==> config.mk <==
export PLATFORM = ihp-sg13g2
export DESIGN_NAME = handshake_skid_fifo
export DESIGN_NICKNAME = d
export VERILOG_FILES = /design/src/rtl/handshake_skid_fifo.sv
export SDC_FILE = /design/constraint.sdc
export NUM_CORES = 1
export LEC_CHECK = 0
export BUFFER_PORTS_ARGS = -buffer_cell sg13g2_buf_2
export CORE_UTILIZATION = 55
export CTS_BUF_LIST = sg13g2_buf_8
export DETAILED_ROUTE_END_ITERATION = 6
export GPL_TIMING_DRIVEN = 0
export HOLD_SLACK_MARGIN = 0.15
export PLACE_DENSITY = 0.79
export SLEW_MARGIN = 0
export SYNTH_ARGS = -nofsm -noshare
export SYNTH_HDL_FRONTEND = slang
export SYNTH_SLANG_ARGS = --single-unit
==> constraint.sdc <==
create_clock -name clk -period 1.8 [get_ports clk]
set_input_delay 0.36 -clock clk [delete_from_list [all_inputs] [get_ports clk]]
set_output_delay 0.36 -clock clk [all_outputs]
set_load 0.01 [all_outputs]
==> src/rtl/handshake_skid_fifo.sv <==
// Valid/ready stream buffer of DEPTH entries with occupancy count, almost-full flag and synchronous flush.
// Every output is derived from registered state, so down_ready never combinationally reaches up_ready.
module handshake_skid_fifo #(
  parameter int WORD_WIDTH = 8,
  parameter int DEPTH      = 4,
  parameter int AF_LEVEL   = 3,
  localparam int CW        = $clog2(DEPTH + 1)
) (
  input  logic                  clk,
  input  logic                  rst,
  input  logic                  flush,
  input  logic                  up_valid,
  input  logic [WORD_WIDTH-1:0] up_data,
  output logic                  up_ready,
  output logic                  down_valid,
  output logic [WORD_WIDTH-1:0] down_data,
  input  logic                  down_ready,
  output logic [CW-1:0]         count,
  output logic                  almost_full
);

  localparam int PW = $clog2(DEPTH);
  localparam logic [CW-1:0] FULL_COUNT = CW'(DEPTH);
  localparam logic [CW-1:0] AF_COUNT   = CW'(AF_LEVEL);

  // Handshake: a word moves on a rising edge where valid and ready are both high;
  // valid never waits on ready, and the sender holds valid/data stable until that edge.
  logic [WORD_WIDTH-1:0] mem [DEPTH];
  logic [PW-1:0]         wr_ptr;
  logic [PW-1:0]         rd_ptr;
  logic                  push;
  logic                  pop;

  assign up_ready    = !rst && (count != FULL_COUNT);
  assign down_valid  = (count != '0);
  assign down_data   = down_valid ? mem[rd_ptr] : '0;
  assign almost_full = (count >= AF_COUNT);

  assign push = up_valid && up_ready;
  assign pop  = down_valid && down_ready;

  always_ff @(posedge clk) begin
    if (rst || flush) begin
      wr_ptr <= '0;
      rd_ptr <= '0;
      count  <= '0;
    end else begin
      if (push) wr_ptr <= wr_ptr + PW'(1);
      if (pop)  rd_ptr <= rd_ptr + PW'(1);
      count <= count + CW'(push) - CW'(pop);
    end
  end

  // Storage is deliberately left unreset; a flushed push is simply never made visible.
  always_ff @(posedge clk) begin
    if (push && !flush) mem[wr_ptr] <= up_data;
  end

endmodule

Word-level counts from Yosys, hierarchy flattened:

Memory sizes are Yosys's and may differ from the RTL's. A register that Yosys moved wholly into a read port is not among the register bits.
Index checks and enable logic that the tools add are counted.

* $lt $le $gt $ge: 1
* equality and inequality tests: 1
* $add $sub $neg: 4
* muxes and demuxes: 5
* reduce and logical (&&, ||, !) cells: 8

Operators by type and width (number)
* two-way mux 8 bit: 1
* adder 2 x 1 -> 2 bit (second input constant): 2
* logical AND 1 bit: 4
* two-way mux 2 bit: 2
* adder 3 x 1 -> 3 bit: 1
* greater-or-equal comparator 3 x 2 -> 1 bit (second input constant): 1
* inequality test 3 bit (second input constant): 1
* nonzero test 3 bit: 1
* subtractor 3 x 1 -> 3 bit: 1
* zero test 1 bit: 2
* two-way mux 1 bit: 2
* logical OR 1 bit: 1

* word-level logic and storage cells: 23
* input port bits: 13
* memory bits (writable): 32
* register bits: 7
* memories kept: 1
* output and inout bits: 14

Memories
* mem: depth 4, bits a word 8, rd ports 1, clocked after Yosys merged registers in 1, write ports 1, line 28 `logic [WORD_WIDTH-1:0] mem [DEPTH];`

Depth between registers and ports, before layout:

Gate-level depths: netlist of run 1.

* word-level depth: 6
* mapped depth: 6
* mapped depth without buffers: 4

Worst setup path after synthesis of run 1:

No wires, ideal clock.

* path kind: in2reg
* from: input rst
* to: memory mem[0][0]
* stages: 5
* data required time: 1.678 ns
* slack: 0.739 ns
* buffers on the path: 1
* arrival time: 0.939 ns
* cells stage by stage: nand2b_2 > a21oi_2 > and3_1 > buf_8 > mux2_1

* longest elaborated chain between the ends: 6

RTL lines
* start, declared: line 10 `input logic rst,`
* zero test 1 bit: line 34 `assign up_ready = !rst && (count != FULL_COUNT);`
* logical AND 1 bit: line 34
* logical AND 1 bit: line 39 `assign push = up_valid && up_ready;`
* logical AND 1 bit: line 56 `if (push && !flush) mem[wr_ptr] <= up_data;`
* two-way mux 1 bit: line 56
* two-way mux 1 bit (implied by the code): line 56
* end, declared: line 28

Every way passes these cells.

Final worst setup path of run 1:

* from: register count[1]
* to: output down_data[5]

* longest elaborated chain between the ends: 2

RTL lines
* start, declared: line 18 `output logic [CW-1:0] count,`
* start signal, assigned: line 50 `count <= count + CW'(push) - CW'(pop);`
* nonzero test 3 bit: line 35 `assign down_valid = (count != '0);`
* two-way mux 8 bit: line 36 `assign down_data = down_valid ? mem[rd_ptr] : '0;`
* end, declared: line 16 `output logic [WORD_WIDTH-1:0] down_data,`

Every way passes these cells.

==> qor_table.md, run 1 <==
| Step | Parameter | Value |
| --- | --- | --- |
| run status | Result of the run | complete, no violations |
| setup path | Launching element of the worst setup path | count[1]$_SDFF_PP0_ |
| logic synthesis | Combinational family with the most area after synthesis | multiplexers |
| setup path | Setup slack of the worst register-to-register path | 0.49 ns |
| pwr | Max rail drop VDD | 4.71 mV |
| setup path | Total stage count of the critical path | 7 |
| layout | Net count of the finished layout | 243 |
| clock network | Post-CTS Hold Fix Bufs | 0 |
| route | Total length of routed wires | 5860 um |
| timing | Total Neg Setup Slack | 0 ns |
| setup path | Delay of the slowest cell on the worst path | 0.19 ns |
| timing | Fmax | 609 MHz |
| global routing | Largest net degree at the start of global routing | 9 |
| logic synthesis | Seq cells post-synth | 41 |
| clock network | Latest clock arrival within the worst-skew pair | 0.17 ns |
| logic synthesis | Yosys warning count | 1 |
| clock network | Post-CTS Setup Repair Bufs | 0 |
| logic synthesis | Share of the synthesized area in compound gates (AO/OA/AOI/OAI) | 3.32% |
| pwr | P per Cell Area | 479 nW/um^2 |
| global routing | Total track usage | 6.52% |
| placed design | Number of port buffers | 26 |
| pwr | Standby leakage power | 150 nW |
| logic synthesis | Post-synth top flop | dfrbpq_1 |
| setup path | Crit path DAT | 1.28 ns |
| logic synthesis | Synthesized area | 3600 um^2 |
| route | Total number of vias | 1,316 |
| setup path | Origin of the critical flop-to-flop path | count[1]$_SDFF_PP0_ |
| setup path | Depth of the most critical reg-to-reg path | 8 |
| setup path | Slowest-stage cell, CP | dfrbpq_1 |
| layout | Share of layout cells above drive strength 1 | 20.4% |
| global routing | Grt total ovfl | 0 |
| route | Wire length on Metal3 | 2320 um |
| clock network | # resized after CTS | 0 |
| timing | Least-Margin Pin Slew | 0.279 ns |
| global routing | Antenna violations before repair | 0 |
| layout | Antenna diode instance count | 0 |
| timing | Post-route clock skew | 0.00175 ns |
| setup path | Endpoint kind of the worst setup timing path | output port |
| worst hold path | HP Class | register to register |
| floorplan | Number of cell rows | 21 |
| logic synthesis | Library cells used by synthesis | 32 |
| setup path | Worst setup path end | down_data[5] |
| placed design | DP Area | 4170 um^2 |
| setup path | Crit-path max FO | 8 |
| floorplan | Well-tap cell count | 0 |
| setup path | Critical path required time | 1.44 ns |
| clock network | Total clock buffers created by CTS | 9 |
| placed design | HPWL after DPL | 4360 um |
| timing | Number of max-fanout violations in the final report | 0 |
| global routing | Vias in the first global route | 1,415 |
| route | Detail Route Metal4 WL | 60 um |
| floorplan | Height of the die | 116 um |
| logic synthesis | Share of synthesized area spent on multiplexers | 24.6% |
| logic synthesis | Mean post-synth cell area | 24.3 um^2 |
| floorplan | Die Width | 116 um |
| route | First drt pass iteration count | 4 |
| floorplan | Die area | 13,400 um^2 |
| clock network | CTS tree | built |
| route | Count of nets left with antenna violations after detail routing | 0 |
| timing | Period minus WS final | 1.64 ns |
| placed design | GP Congestion | 0.483 |
| logic synthesis | Sequential share of the synthesized area | 55.7% |
| timing | Number of endpoints failing setup at the final stage | 0 |
| floorplan | I/O pin count | 27 |
| clock network | Longest Clk Path Bufs | 2 |
| setup path | Largest delay contributor family on the critical path | buffers and inverters |
| logic synthesis | Area share of and/or/nand/nor cells after synthesis | 10.6% |
| setup path | Crit path cell chain | buf_8 > buf_1 > or3_1 > buf_4 > buf_1 > and2_1 > buf_2 |
| timing | RSZ-0062 raised after global routing | no |
| clock network | CTS sink cnt | 41 |
| flow run | Max-cap violation count | 0 |
| logic synthesis | Area share of xor/xnor cells in the synthesized design | 1.61% |
| timing | Minimum hold slack | 0.318 ns |
| layout | Finished Cell Area | 4420 um^2 |
| timing | Number of max-slew violations in the final report | 0 |
| route | Routed length per instance | 24.9 um |
| setup path | Path type of the worst setup path | register to output port |
| setup path | Buf/Inv on CP | 5 |
| clock network | H-tree levels | 3 |
| layout | Area added between synthesis and finish | 22.6% |
| setup path | Critical Path Start Type | register |
| route | Highest metal layer with signal wires | Metal4 |
| global routing | First-pass GRT wire length | 9450 um |
| timing | Number of failing hold endpoints at the final stage | 0 |
| timing | Slew headroom | 88.9% |
| setup path | Cell occurring most often along the worst timing path | buf_1 |
| floorplan | Core region area | 6400 um^2 |
| logic synthesis | Post-synthesis cell count | 148 |
| route | First-iteration detailed-routing DRC count | 53 |
| route | Routed vias/inst | 5.60 |
| floorplan | Effective utilization at floorplan | 56.3% |
| route | Remaining routing DRC violations | 0 |
| route | Routed length on Metal2 | 3480 um |
| timing | Final Cycle Share | 91.2% |
| clock network | Root cell of the clock tree | buf_8 |
| clock network | Clock-pin transition on the worst setup and hold timing paths | 0.03 ns |
==> how the worst min path moves through the flow <==
stage                             start                  end  slack (ns)  cells past startpoint
finish              mem[3][5]$_DFFE_PP_  mem[3][5]$_DFFE_PP_        0.32                      1
global route        mem[2][3]$_DFFE_PP_  mem[2][3]$_DFFE_PP_        0.33                      1
CTS                 mem[3][5]$_DFFE_PP_  mem[3][5]$_DFFE_PP_        0.32                      1
detailed placement  mem[3][5]$_DFFE_PP_  mem[3][5]$_DFFE_PP_        0.31                      1
floorplan           mem[0][0]$_DFFE_PP_  mem[0][0]$_DFFE_PP_        0.30                      1
global placement    mem[2][4]$_DFFE_PP_  mem[2][4]$_DFFE_PP_        0.31                      1
==> worst register-to-register path: stages, from the launching register on <==
cell and delay [ns]:
dfrbpq_1 0.19, buf_8 0.08, buf_1 0.16, or3_1 0.16
buf_4 0.10, buf_1 0.19, nand2_1 0.10, xor2_1 0.13
nor2_1 0.07
==> cell usage after synthesis, drive strengths merged (2+ instances only) <==
cell type	count	area, um^2
dfrbpq	41	2010
mux2	32	581
buf	9	131
and2	8	72.6
mux4	8	305
nor2	8	61.7
a21oi	7	74.4
nand2	5	43.5
and3	3	38.1
nand2b	3	32.7
nand3	3	27.2
nor2b	3	27.2
inv	2	10.9
nand3b	2	25.4
o21ai	2	18.1
xnor2	2	29.0
xor2	2	29.0
==> power by group <==
group          internal [W]  switching, W
clock              0.000379      0.000251
sequential          0.00132     0.0000242
combinational     0.0000832     0.0000520
total               0.00179      0.000327
==> metal layers <==
| metal | track usage, % | vias up |
|---|---|---|
| Metal3 | 9.09 | 16 |
| Metal4 | 0 | 0 |
| Metal2 | 18.2 | 601 |
| Metal5 | 0 | - |
| Metal1 | - | 699 |
==> cell families (layout without fill, tap and decap cells) <==
kind of cell           count (synthesis)  after routing
flip-flops                            41             41
multiplexers                          40             40
AND/OR/NAND/NOR                       40             40
AO/OA/AOI/OAI                         11             11
buffers and inverters                 11             58
XOR/XNOR                               4              4
other                                  1             41
==> metrics by stage <==
stage	power [W]	setup WS [ns]	utilization (%)	std cells
after detailed placement	0.00149	0.340	65.1	219
after global routing	0.00219	0.0479	69.0	235
after floorplan	0.00145	0.739	-	188
after global placement	0.00148	0.598	64.5	214
final	0.00211	0.159	69.0	235
after CTS	0.00213	0.141	69.0	235
==> registers in the layout, summed over array words and instances, names as in the netlist, named ones only <==
name    flops
mem        32
count       3
rd_ptr      2
wr_ptr      2
==> layout make-up <==
type / instances / area [um^2]
Sequential cell: 41 / 2010
Fill cell: 297 / 1980
Multi-Input combinational cell: 95 / 1450
Tie cell: 41 / 298
Timing Repair Buffer: 31 / 272
Clock buffer: 9 / 212
Buffer: 9 / 131
Clock inverter: 7 / 38.1
Inverter: 2 / 10.9
==> placed cells by master (no fill, tap or decap), drive strengths merged, types with 2 or more instances in the layout <==
master / count
nand3: 3
nand2: 5
nor2b: 3
a21oi: 7
xnor2: 2
buf: 49
xor2: 2
inv: 9
nand2b: 3
tiehi: 41
o21ai: 2
nand3b: 2
mux4: 8
and2: 8
mux2: 32
nor2: 8
dfrbpq: 41
and3: 3
Power figures use the tool's default switching activity.
==> run 2, diff against run 1 <==
--- a/config.mk
+++ b/config.mk
@@ -7,9 +7,8 @@
 export LEC_CHECK = 0
 export BUFFER_PORTS_ARGS = -buffer_cell sg13g2_buf_2
 export CORE_UTILIZATION = 55
-export CTS_BUF_LIST = sg13g2_buf_8
+export CTS_BUF_LIST = sg13g2_buf_16
 export DETAILED_ROUTE_END_ITERATION = 6
-export GPL_TIMING_DRIVEN = 0
 export HOLD_SLACK_MARGIN = 0.15
 export PLACE_DENSITY = 0.79
 export SLEW_MARGIN = 0
==> run 2 against run 1 <==
First-iteration DRC count is 3.8% lower; cell area increased by 1.5%; highest routed layer unchanged; clock power grew 63%; largest power group unchanged; clock-buffer cell count stayed put; die area stayed put.
==> qor_table.md, run 2 (synthesis results as in run 1) <==
| Step | Parameter | Value |
| --- | --- | --- |
| route | Total number of vias | 1,253 |
| layout | Filler cells | 276 |
| layout | Share of layout cells above drive strength 1 | 18.6% |
| setup path | Crit-path max FO | 8 |
| setup path | Critical path required time | 1.44 ns |
| timing | Number of endpoints failing setup at the final stage | 0 |
| timing | Post-route clock skew | 0.00734 ns |
| pwr | P per Cell Area | 560 nW/um^2 |
| clock network | Clock-pin transition on the worst setup and hold timing paths | 0.02 ns |
| clock network | CTS tree | built |
| route | First drt pass iteration count | 4 |
| floorplan | Well-tap cell count | 0 |
| placed design | GP Congestion | 0.484 |
| layout | Most frequent cells in the layout | 41 x dfrbpq_1, 41 x tiehi, 32 x mux2_1, 26 x buf_2 |
| timing | Final Cycle Share | 81.0% |
| worst hold path | HP Class | register to register |
| route | Routed length per instance | 25.0 um |
| route | Routed length on Metal2 | 3130 um |
| setup path | Delay of the slowest cell on the worst path | 0.45 ns |
| layout | Register bank with the most flops | mem |
| timing | Fmax | 686 MHz |
| timing | Number of failing hold endpoints at the final stage | 0 |
| floorplan | Height of the die | 116 um |
| setup path | Path type of the worst setup path | register to output port |
| pwr | Standby leakage power | 153 nW |
| layout | Net count of the finished layout | 234 |
| clock network | Post-CTS Hold Fix Bufs | 0 |
| floorplan | Die Width | 116 um |
| setup path | Crit path cell chain | mux4_1 > and2_1 > buf_2 |
| route | Wire length on Metal3 | 2450 um |
| setup path | Slowest-stage cell, CP | dfrbpq_1 |
| clock network | Total clock buffers created by CTS | 9 |
| timing | Least setup slack across all paths after layout | 0.342 ns |
| timing | Number of max-slew violations in the final report | 0 |
| timing | RSZ-0062 raised after global routing | no |
| timing | Slew headroom | 83.2% |
| setup path | Endpoint kind of the worst setup timing path | output port |
| layout | Largest regs | mem: 32 flops, count: 3 flops |
| pwr | Design Power | 0.00251 W |
| run status | Result of the run | complete, no violations |
| placed design | HPWL after DPL | 4180 um |
| placed design | Post-place setup slack | 0.437 ns |
| placed design | Number of port buffers | 26 |
| timing | Total Neg Setup Slack | 0 ns |
| route | Remaining routing DRC violations | 0 |
| clock network | CTS sink cnt | 41 |
| layout | Flip-flop count of the largest register after layout | 32 |
| global routing | Grt total ovfl | 0 |
| layout | Area added between synthesis and finish | 24.4% |
| floorplan | Number of cell rows | 21 |
| global routing | Antenna violations before repair | 0 |
| clock network | H-tree levels | 3 |
| flow run | Max-cap violation count | 0 |
| route | Total length of routed wires | 5660 um |
| floorplan | Core region area | 6400 um^2 |
| global routing | First-pass GRT wire length | 9240 um |
| route | Detail Route Metal4 WL | 84 um |
| route | First-iteration detailed-routing DRC count | 51 |
| clock network | Latest clock arrival within the worst-skew pair | 0.16 ns |
| route | Count of nets left with antenna violations after detail routing | 0 |
| floorplan | Die area | 13,400 um^2 |
| pwr | Max rail drop VDD | 3.66 mV |
| floorplan | I/O pin count | 27 |
| clock network | Longest Clk Path Bufs | 2 |
| setup path | Crit path DAT | 1.10 ns |
| clock network | Root cell of the clock tree | buf_16 |
| global routing | Total track usage | 6.28% |
| layout | Antenna diode instance count | 0 |
| setup path | Critical Path Start Type | register |
| timing | Least-Margin Pin Slew | 0.421 ns |
| floorplan | Effective utilization at floorplan | 56.3% |
| timing | Period minus WS final | 1.46 ns |
| timing | Number of max-fanout violations in the final report | 0 |
| global routing | Vias in the first global route | 1,419 |
| clock network | # resized after CTS | 0 |
| clock network | Post-CTS Setup Repair Bufs | 0 |
| route | Routed vias/inst | 5.54 |
| global routing | Largest net degree at the start of global routing | 9 |
[run 2: critical path, delay by kind of cell, from the launching register on]
kind                   cells  cell delay, ns
muxes                      1            0.32
DFF                        1            0.45
and+or+nand+nor            1            0.09
buffers and inverters      1            0.08
[run 2: cell type report]
cell class	instances	area (um^2)	share of cell area [%]
Sequential cell	41	2010	44.8
Multi-Input combinational cell	95	1450	32.3
Clock buffer	9	408	9.11
Tie cell	41	298	6.64
Timing Repair Buffer	31	272	6.07
Clock inverter	7	38.1	0.850
Inverter	2	10.9	0.243
[run 2: path summary, 6_finish.rpt]
path	from	endpoint	slack, ns	depth (start not counted)
worst max-delay path	register	down_data[5]	0.34	3
worst min-delay path	mem[1][7]$_DFFE_PP_	mem[1][7]$_DFFE_PP_	0.32	1
worst max register to register	count[0]$_SDFF_PP0_	mem[2][4]$_DFFE_PP_	0.56	5
worst min register to register	mem[1][7]$_DFFE_PP_	mem[1][7]$_DFFE_PP_	0.32	1
[run 2: power breakdown]
group          internal (W)  switching [W]  total, W
sequential          0.00133      0.0000256   0.00135
clock              0.000737       0.000292   0.00103
combinational     0.0000802      0.0000478  0.000128
total               0.00214       0.000365   0.00251
[run 2: metal layers]
| metal | global-route usage [%] | vias to the layer above | part of all wire (%) |
|---|---|---|---|
| Metal4 | 0 | 0 | 1.5 |
| Metal2 | 16.4 | 553 | 55 |
| Metal1 | - | 684 | - |
| Metal5 | 0 | - | 0 |
| Metal3 | 9.58 | 16 | 43 |
[run 2: metrics by stage]
step	utilization, %	instances	hold WS, ns	area [um^2]
5_1_grt	70.0	226	0.333	4480
3_5_place_dp	63.0	210	0.310	4040
3_3_place_gp	63.0	210	0.308	4040
4_1_cts	70.0	226	0.319	4480
6_report	70.0	226	0.318	4480
2_1_floorplan	-	188	0.299	3890
==> run 3, diff against run 2 <==
--- a/config.mk
+++ b/config.mk
@@ -6,11 +6,11 @@
 export NUM_CORES = 1
 export LEC_CHECK = 0
 export BUFFER_PORTS_ARGS = -buffer_cell sg13g2_buf_2
-export CORE_UTILIZATION = 55
+export CORE_UTILIZATION = 51
 export CTS_BUF_LIST = sg13g2_buf_16
 export DETAILED_ROUTE_END_ITERATION = 6
 export HOLD_SLACK_MARGIN = 0.15
-export PLACE_DENSITY = 0.79
+export PLACE_DENSITY = 0.77
 export SLEW_MARGIN = 0
 export SYNTH_ARGS = -nofsm -noshare
 export SYNTH_HDL_FRONTEND = slang
==> constraint.sdc (replaced) <==
create_clock -name clk -period 1.23 [get_ports clk]
set_input_delay 0.246 -clock clk [delete_from_list [all_inputs] [get_ports clk]]
set_output_delay 0.246 -clock clk [all_outputs]
set_load 0.01 [all_outputs]
==> run 3 against run 2 <==
Sequential power is 47% higher; sequential cell count stayed put; combinational power is 55% higher; total power is 47% higher; die area is 5.4% higher; critical endpoint is now down_data[7]; cell area is 1.8% higher; core utilization is 1.2 points lower; cell count is 2.2% higher; first-iteration DRC count is 39% higher.
==> qor_table.md, run 3 (synthesis results as in run 1) <==
| Step | Parameter | Value |
| --- | --- | --- |
| clock network | Root cell of the clock tree | buf_16 |
| global routing | Total track usage | 6.14% |
| timing | RSZ-0062 raised after global routing | no |
| clock network | CTS tree | built |
| clock network | H-tree levels | 3 |
| setup path | Crit-path max FO | 8 |
| setup path | Critical path required time | 0.98 ns |
| placed design | Number of port buffers | 26 |
| timing | Total Neg Setup Slack | 0 ns |
| timing | Slew headroom | 89.5% |
| timing | Number of failing hold endpoints at the final stage | 0 |
| global routing | First-pass GRT wire length | 9480 um |
| timing | Final Cycle Share | 93.8% |
| clock network | Post-CTS Setup Repair Bufs | 0 |
| setup path | Destination of the worst register-to-register timing path | count[0]$_SDFF_PP0_ |
| pwr | Max rail drop VDD | 5.65 mV |
| pwr | Standby leakage power | 163 nW |
| floorplan | Die Width | 119 um |
| placed design | HPWL after DPL | 4380 um |
| route | Routed vias/inst | 5.65 |
| timing | Number of max-slew violations in the final report | 0 |
| floorplan | Effective utilization at floorplan | 54.4% |
| floorplan | Core region area | 6630 um^2 |
| floorplan | I/O pin count | 27 |
| setup path | Setup slack of the worst register-to-register path | 0.24 ns |
| clock network | Total clock buffers created by CTS | 9 |
| global routing | Largest net degree at the start of global routing | 9 |
| global routing | Vias in the first global route | 1,431 |
| layout | Final Core Density | 68.8% |
| route | Remaining routing DRC violations | 0 |
| layout | Antenna diode instance count | 0 |
| global routing | Grt total ovfl | 0 |
| setup path | Crit path DAT | 0.91 ns |
| clock network | CTS sink cnt | 41 |
| setup path | Path type of the worst setup path | register to output port |
| timing | Least-Margin Pin Slew | 0.263 ns |
| setup path | Origin of the critical flop-to-flop path | count[2]$_SDFF_PP0_ |
| route | Routed length per instance | 25.5 um |
| route | Detail Route Metal4 WL | 130 um |
| layout | Largest regs | mem: 32 flops, count: 3 flops |
| layout | Area added between synthesis and finish | 26.6% |
| placed design | GP Congestion | 0.466 |
| floorplan | Number of cell rows | 21 |
| layout | Register bank with the most flops | mem |
| route | Total number of vias | 1,304 |
| layout | Net count of the finished layout | 239 |
| flow run | Max-cap violation count | 0 |
| global routing | Antenna violations before repair | 0 |
| timing | Post-route clock skew | 0.00120 ns |
| setup path | Worst setup path end | down_data[7] |
| route | Routed length on Metal2 | 3360 um |
| layout | Share of layout cells above drive strength 1 | 20.8% |
| worst hold path | HP Class | input port to register |
| worst hold path | Depth of the worst hold-timing path | 2 |
| clock network | Latest clock arrival within the worst-skew pair | 0.16 ns |
| run status | Result of the run | complete, no violations |
| timing | Number of endpoints failing setup at the final stage | 0 |
| layout | Flip-flop count of the largest register after layout | 32 |
| timing | Fmax | 867 MHz |
| floorplan | Height of the die | 119 um |
| timing | Number of max-fanout violations in the final report | 0 |
| route | Total length of routed wires | 5880 um |
| layout | Most frequent cells in the layout | 41 x dfrbpq_1, 41 x tiehi, 32 x mux2_1, 28 x buf_2 |
| setup path | Endpoint kind of the worst setup timing path | output port |
| route | Wire length on Metal3 | 2390 um |
| route | First drt pass iteration count | 4 |
| clock network | Longest Clk Path Bufs | 2 |
| timing | Period minus WS final | 1.15 ns |
| floorplan | Well-tap cell count | 0 |
| floorplan | Die area | 14,200 um^2 |
| route | First-iteration detailed-routing DRC count | 71 |
| setup path | Depth of the most critical reg-to-reg path | 6 |
| pwr | P per Cell Area | 809 nW/um^2 |
| setup path | Critical Path Start Type | register |
| clock network | Clock-pin transition on the worst setup and hold timing paths | 0.02 ns |
| route | Count of nets left with antenna violations after detail routing | 0 |
## run 3: stage by stage
step / hold WS, ns / setup slack (ns) / instance area [um^2] / power, W / cells
after floorplan: 0.299 / 0.283 / 3890 / 0.00212 / 188
after global placement: 0.308 / 0.141 / 4120 / 0.00217 / 215
after detailed placement: 0.313 / 0.124 / 4120 / 0.00218 / 215
after CTS: 0.293 / 0.0444 / 4560 / 0.00370 / 231
after global routing: 0.300 / 0.00374 / 4560 / 0.00379 / 231
final: 0.305 / 0.0767 / 4560 / 0.00369 / 231
## run 3: area by class of cell
class	count	area, um^2
Tie cell	41	298
Multi-Input combinational cell	95	1450
Clock inverter	7	38.1
Clock buffer	9	408
Inverter	2	10.9
Fill cell	294	2070
Sequential cell	41	2010
Timing Repair Buffer	36	352
## run 3: layer usage
layer   part of all wire, %  global-route usage (%)
Metal5                    0                       0
Metal4                  2.2                       0
Metal3                   41                    8.95
Metal2                   57                    16.6
## run 3: worst max-delay path: stages (launching register included)
cell and delay (ns):
dfrbpq_1 0.17, buf_4 0.16, mux4_1 0.26, and2_1 0.08, buf_2 0.08
## run 3: worst min path at each step
stage                           to           startpoint
2_1_floorplan  mem[0][0]$_DFFE_PP_  mem[0][0]$_DFFE_PP_
3_3_place_gp   mem[0][6]$_DFFE_PP_  mem[0][6]$_DFFE_PP_
5_1_grt        mem[0][4]$_DFFE_PP_           up_data[4]
6_report       mem[0][5]$_DFFE_PP_           up_data[5]
3_5_place_dp   mem[2][1]$_DFFE_PP_  mem[2][1]$_DFFE_PP_
4_1_cts        mem[0][5]$_DFFE_PP_           up_data[5]
## run 3: report_power, final
group,internal (W),switching (W)
sequential,0.00194,0.0000375
combinational,0.000121,0.0000779
clock,0.00108,0.000436
total,0.00314,0.000551
## run 3: repair_timing
item / in CTS / in global routing
setup endpoints to repair: 0 / 4
hold buffers: 0 / 0
gates resized for setup: 0 / 1
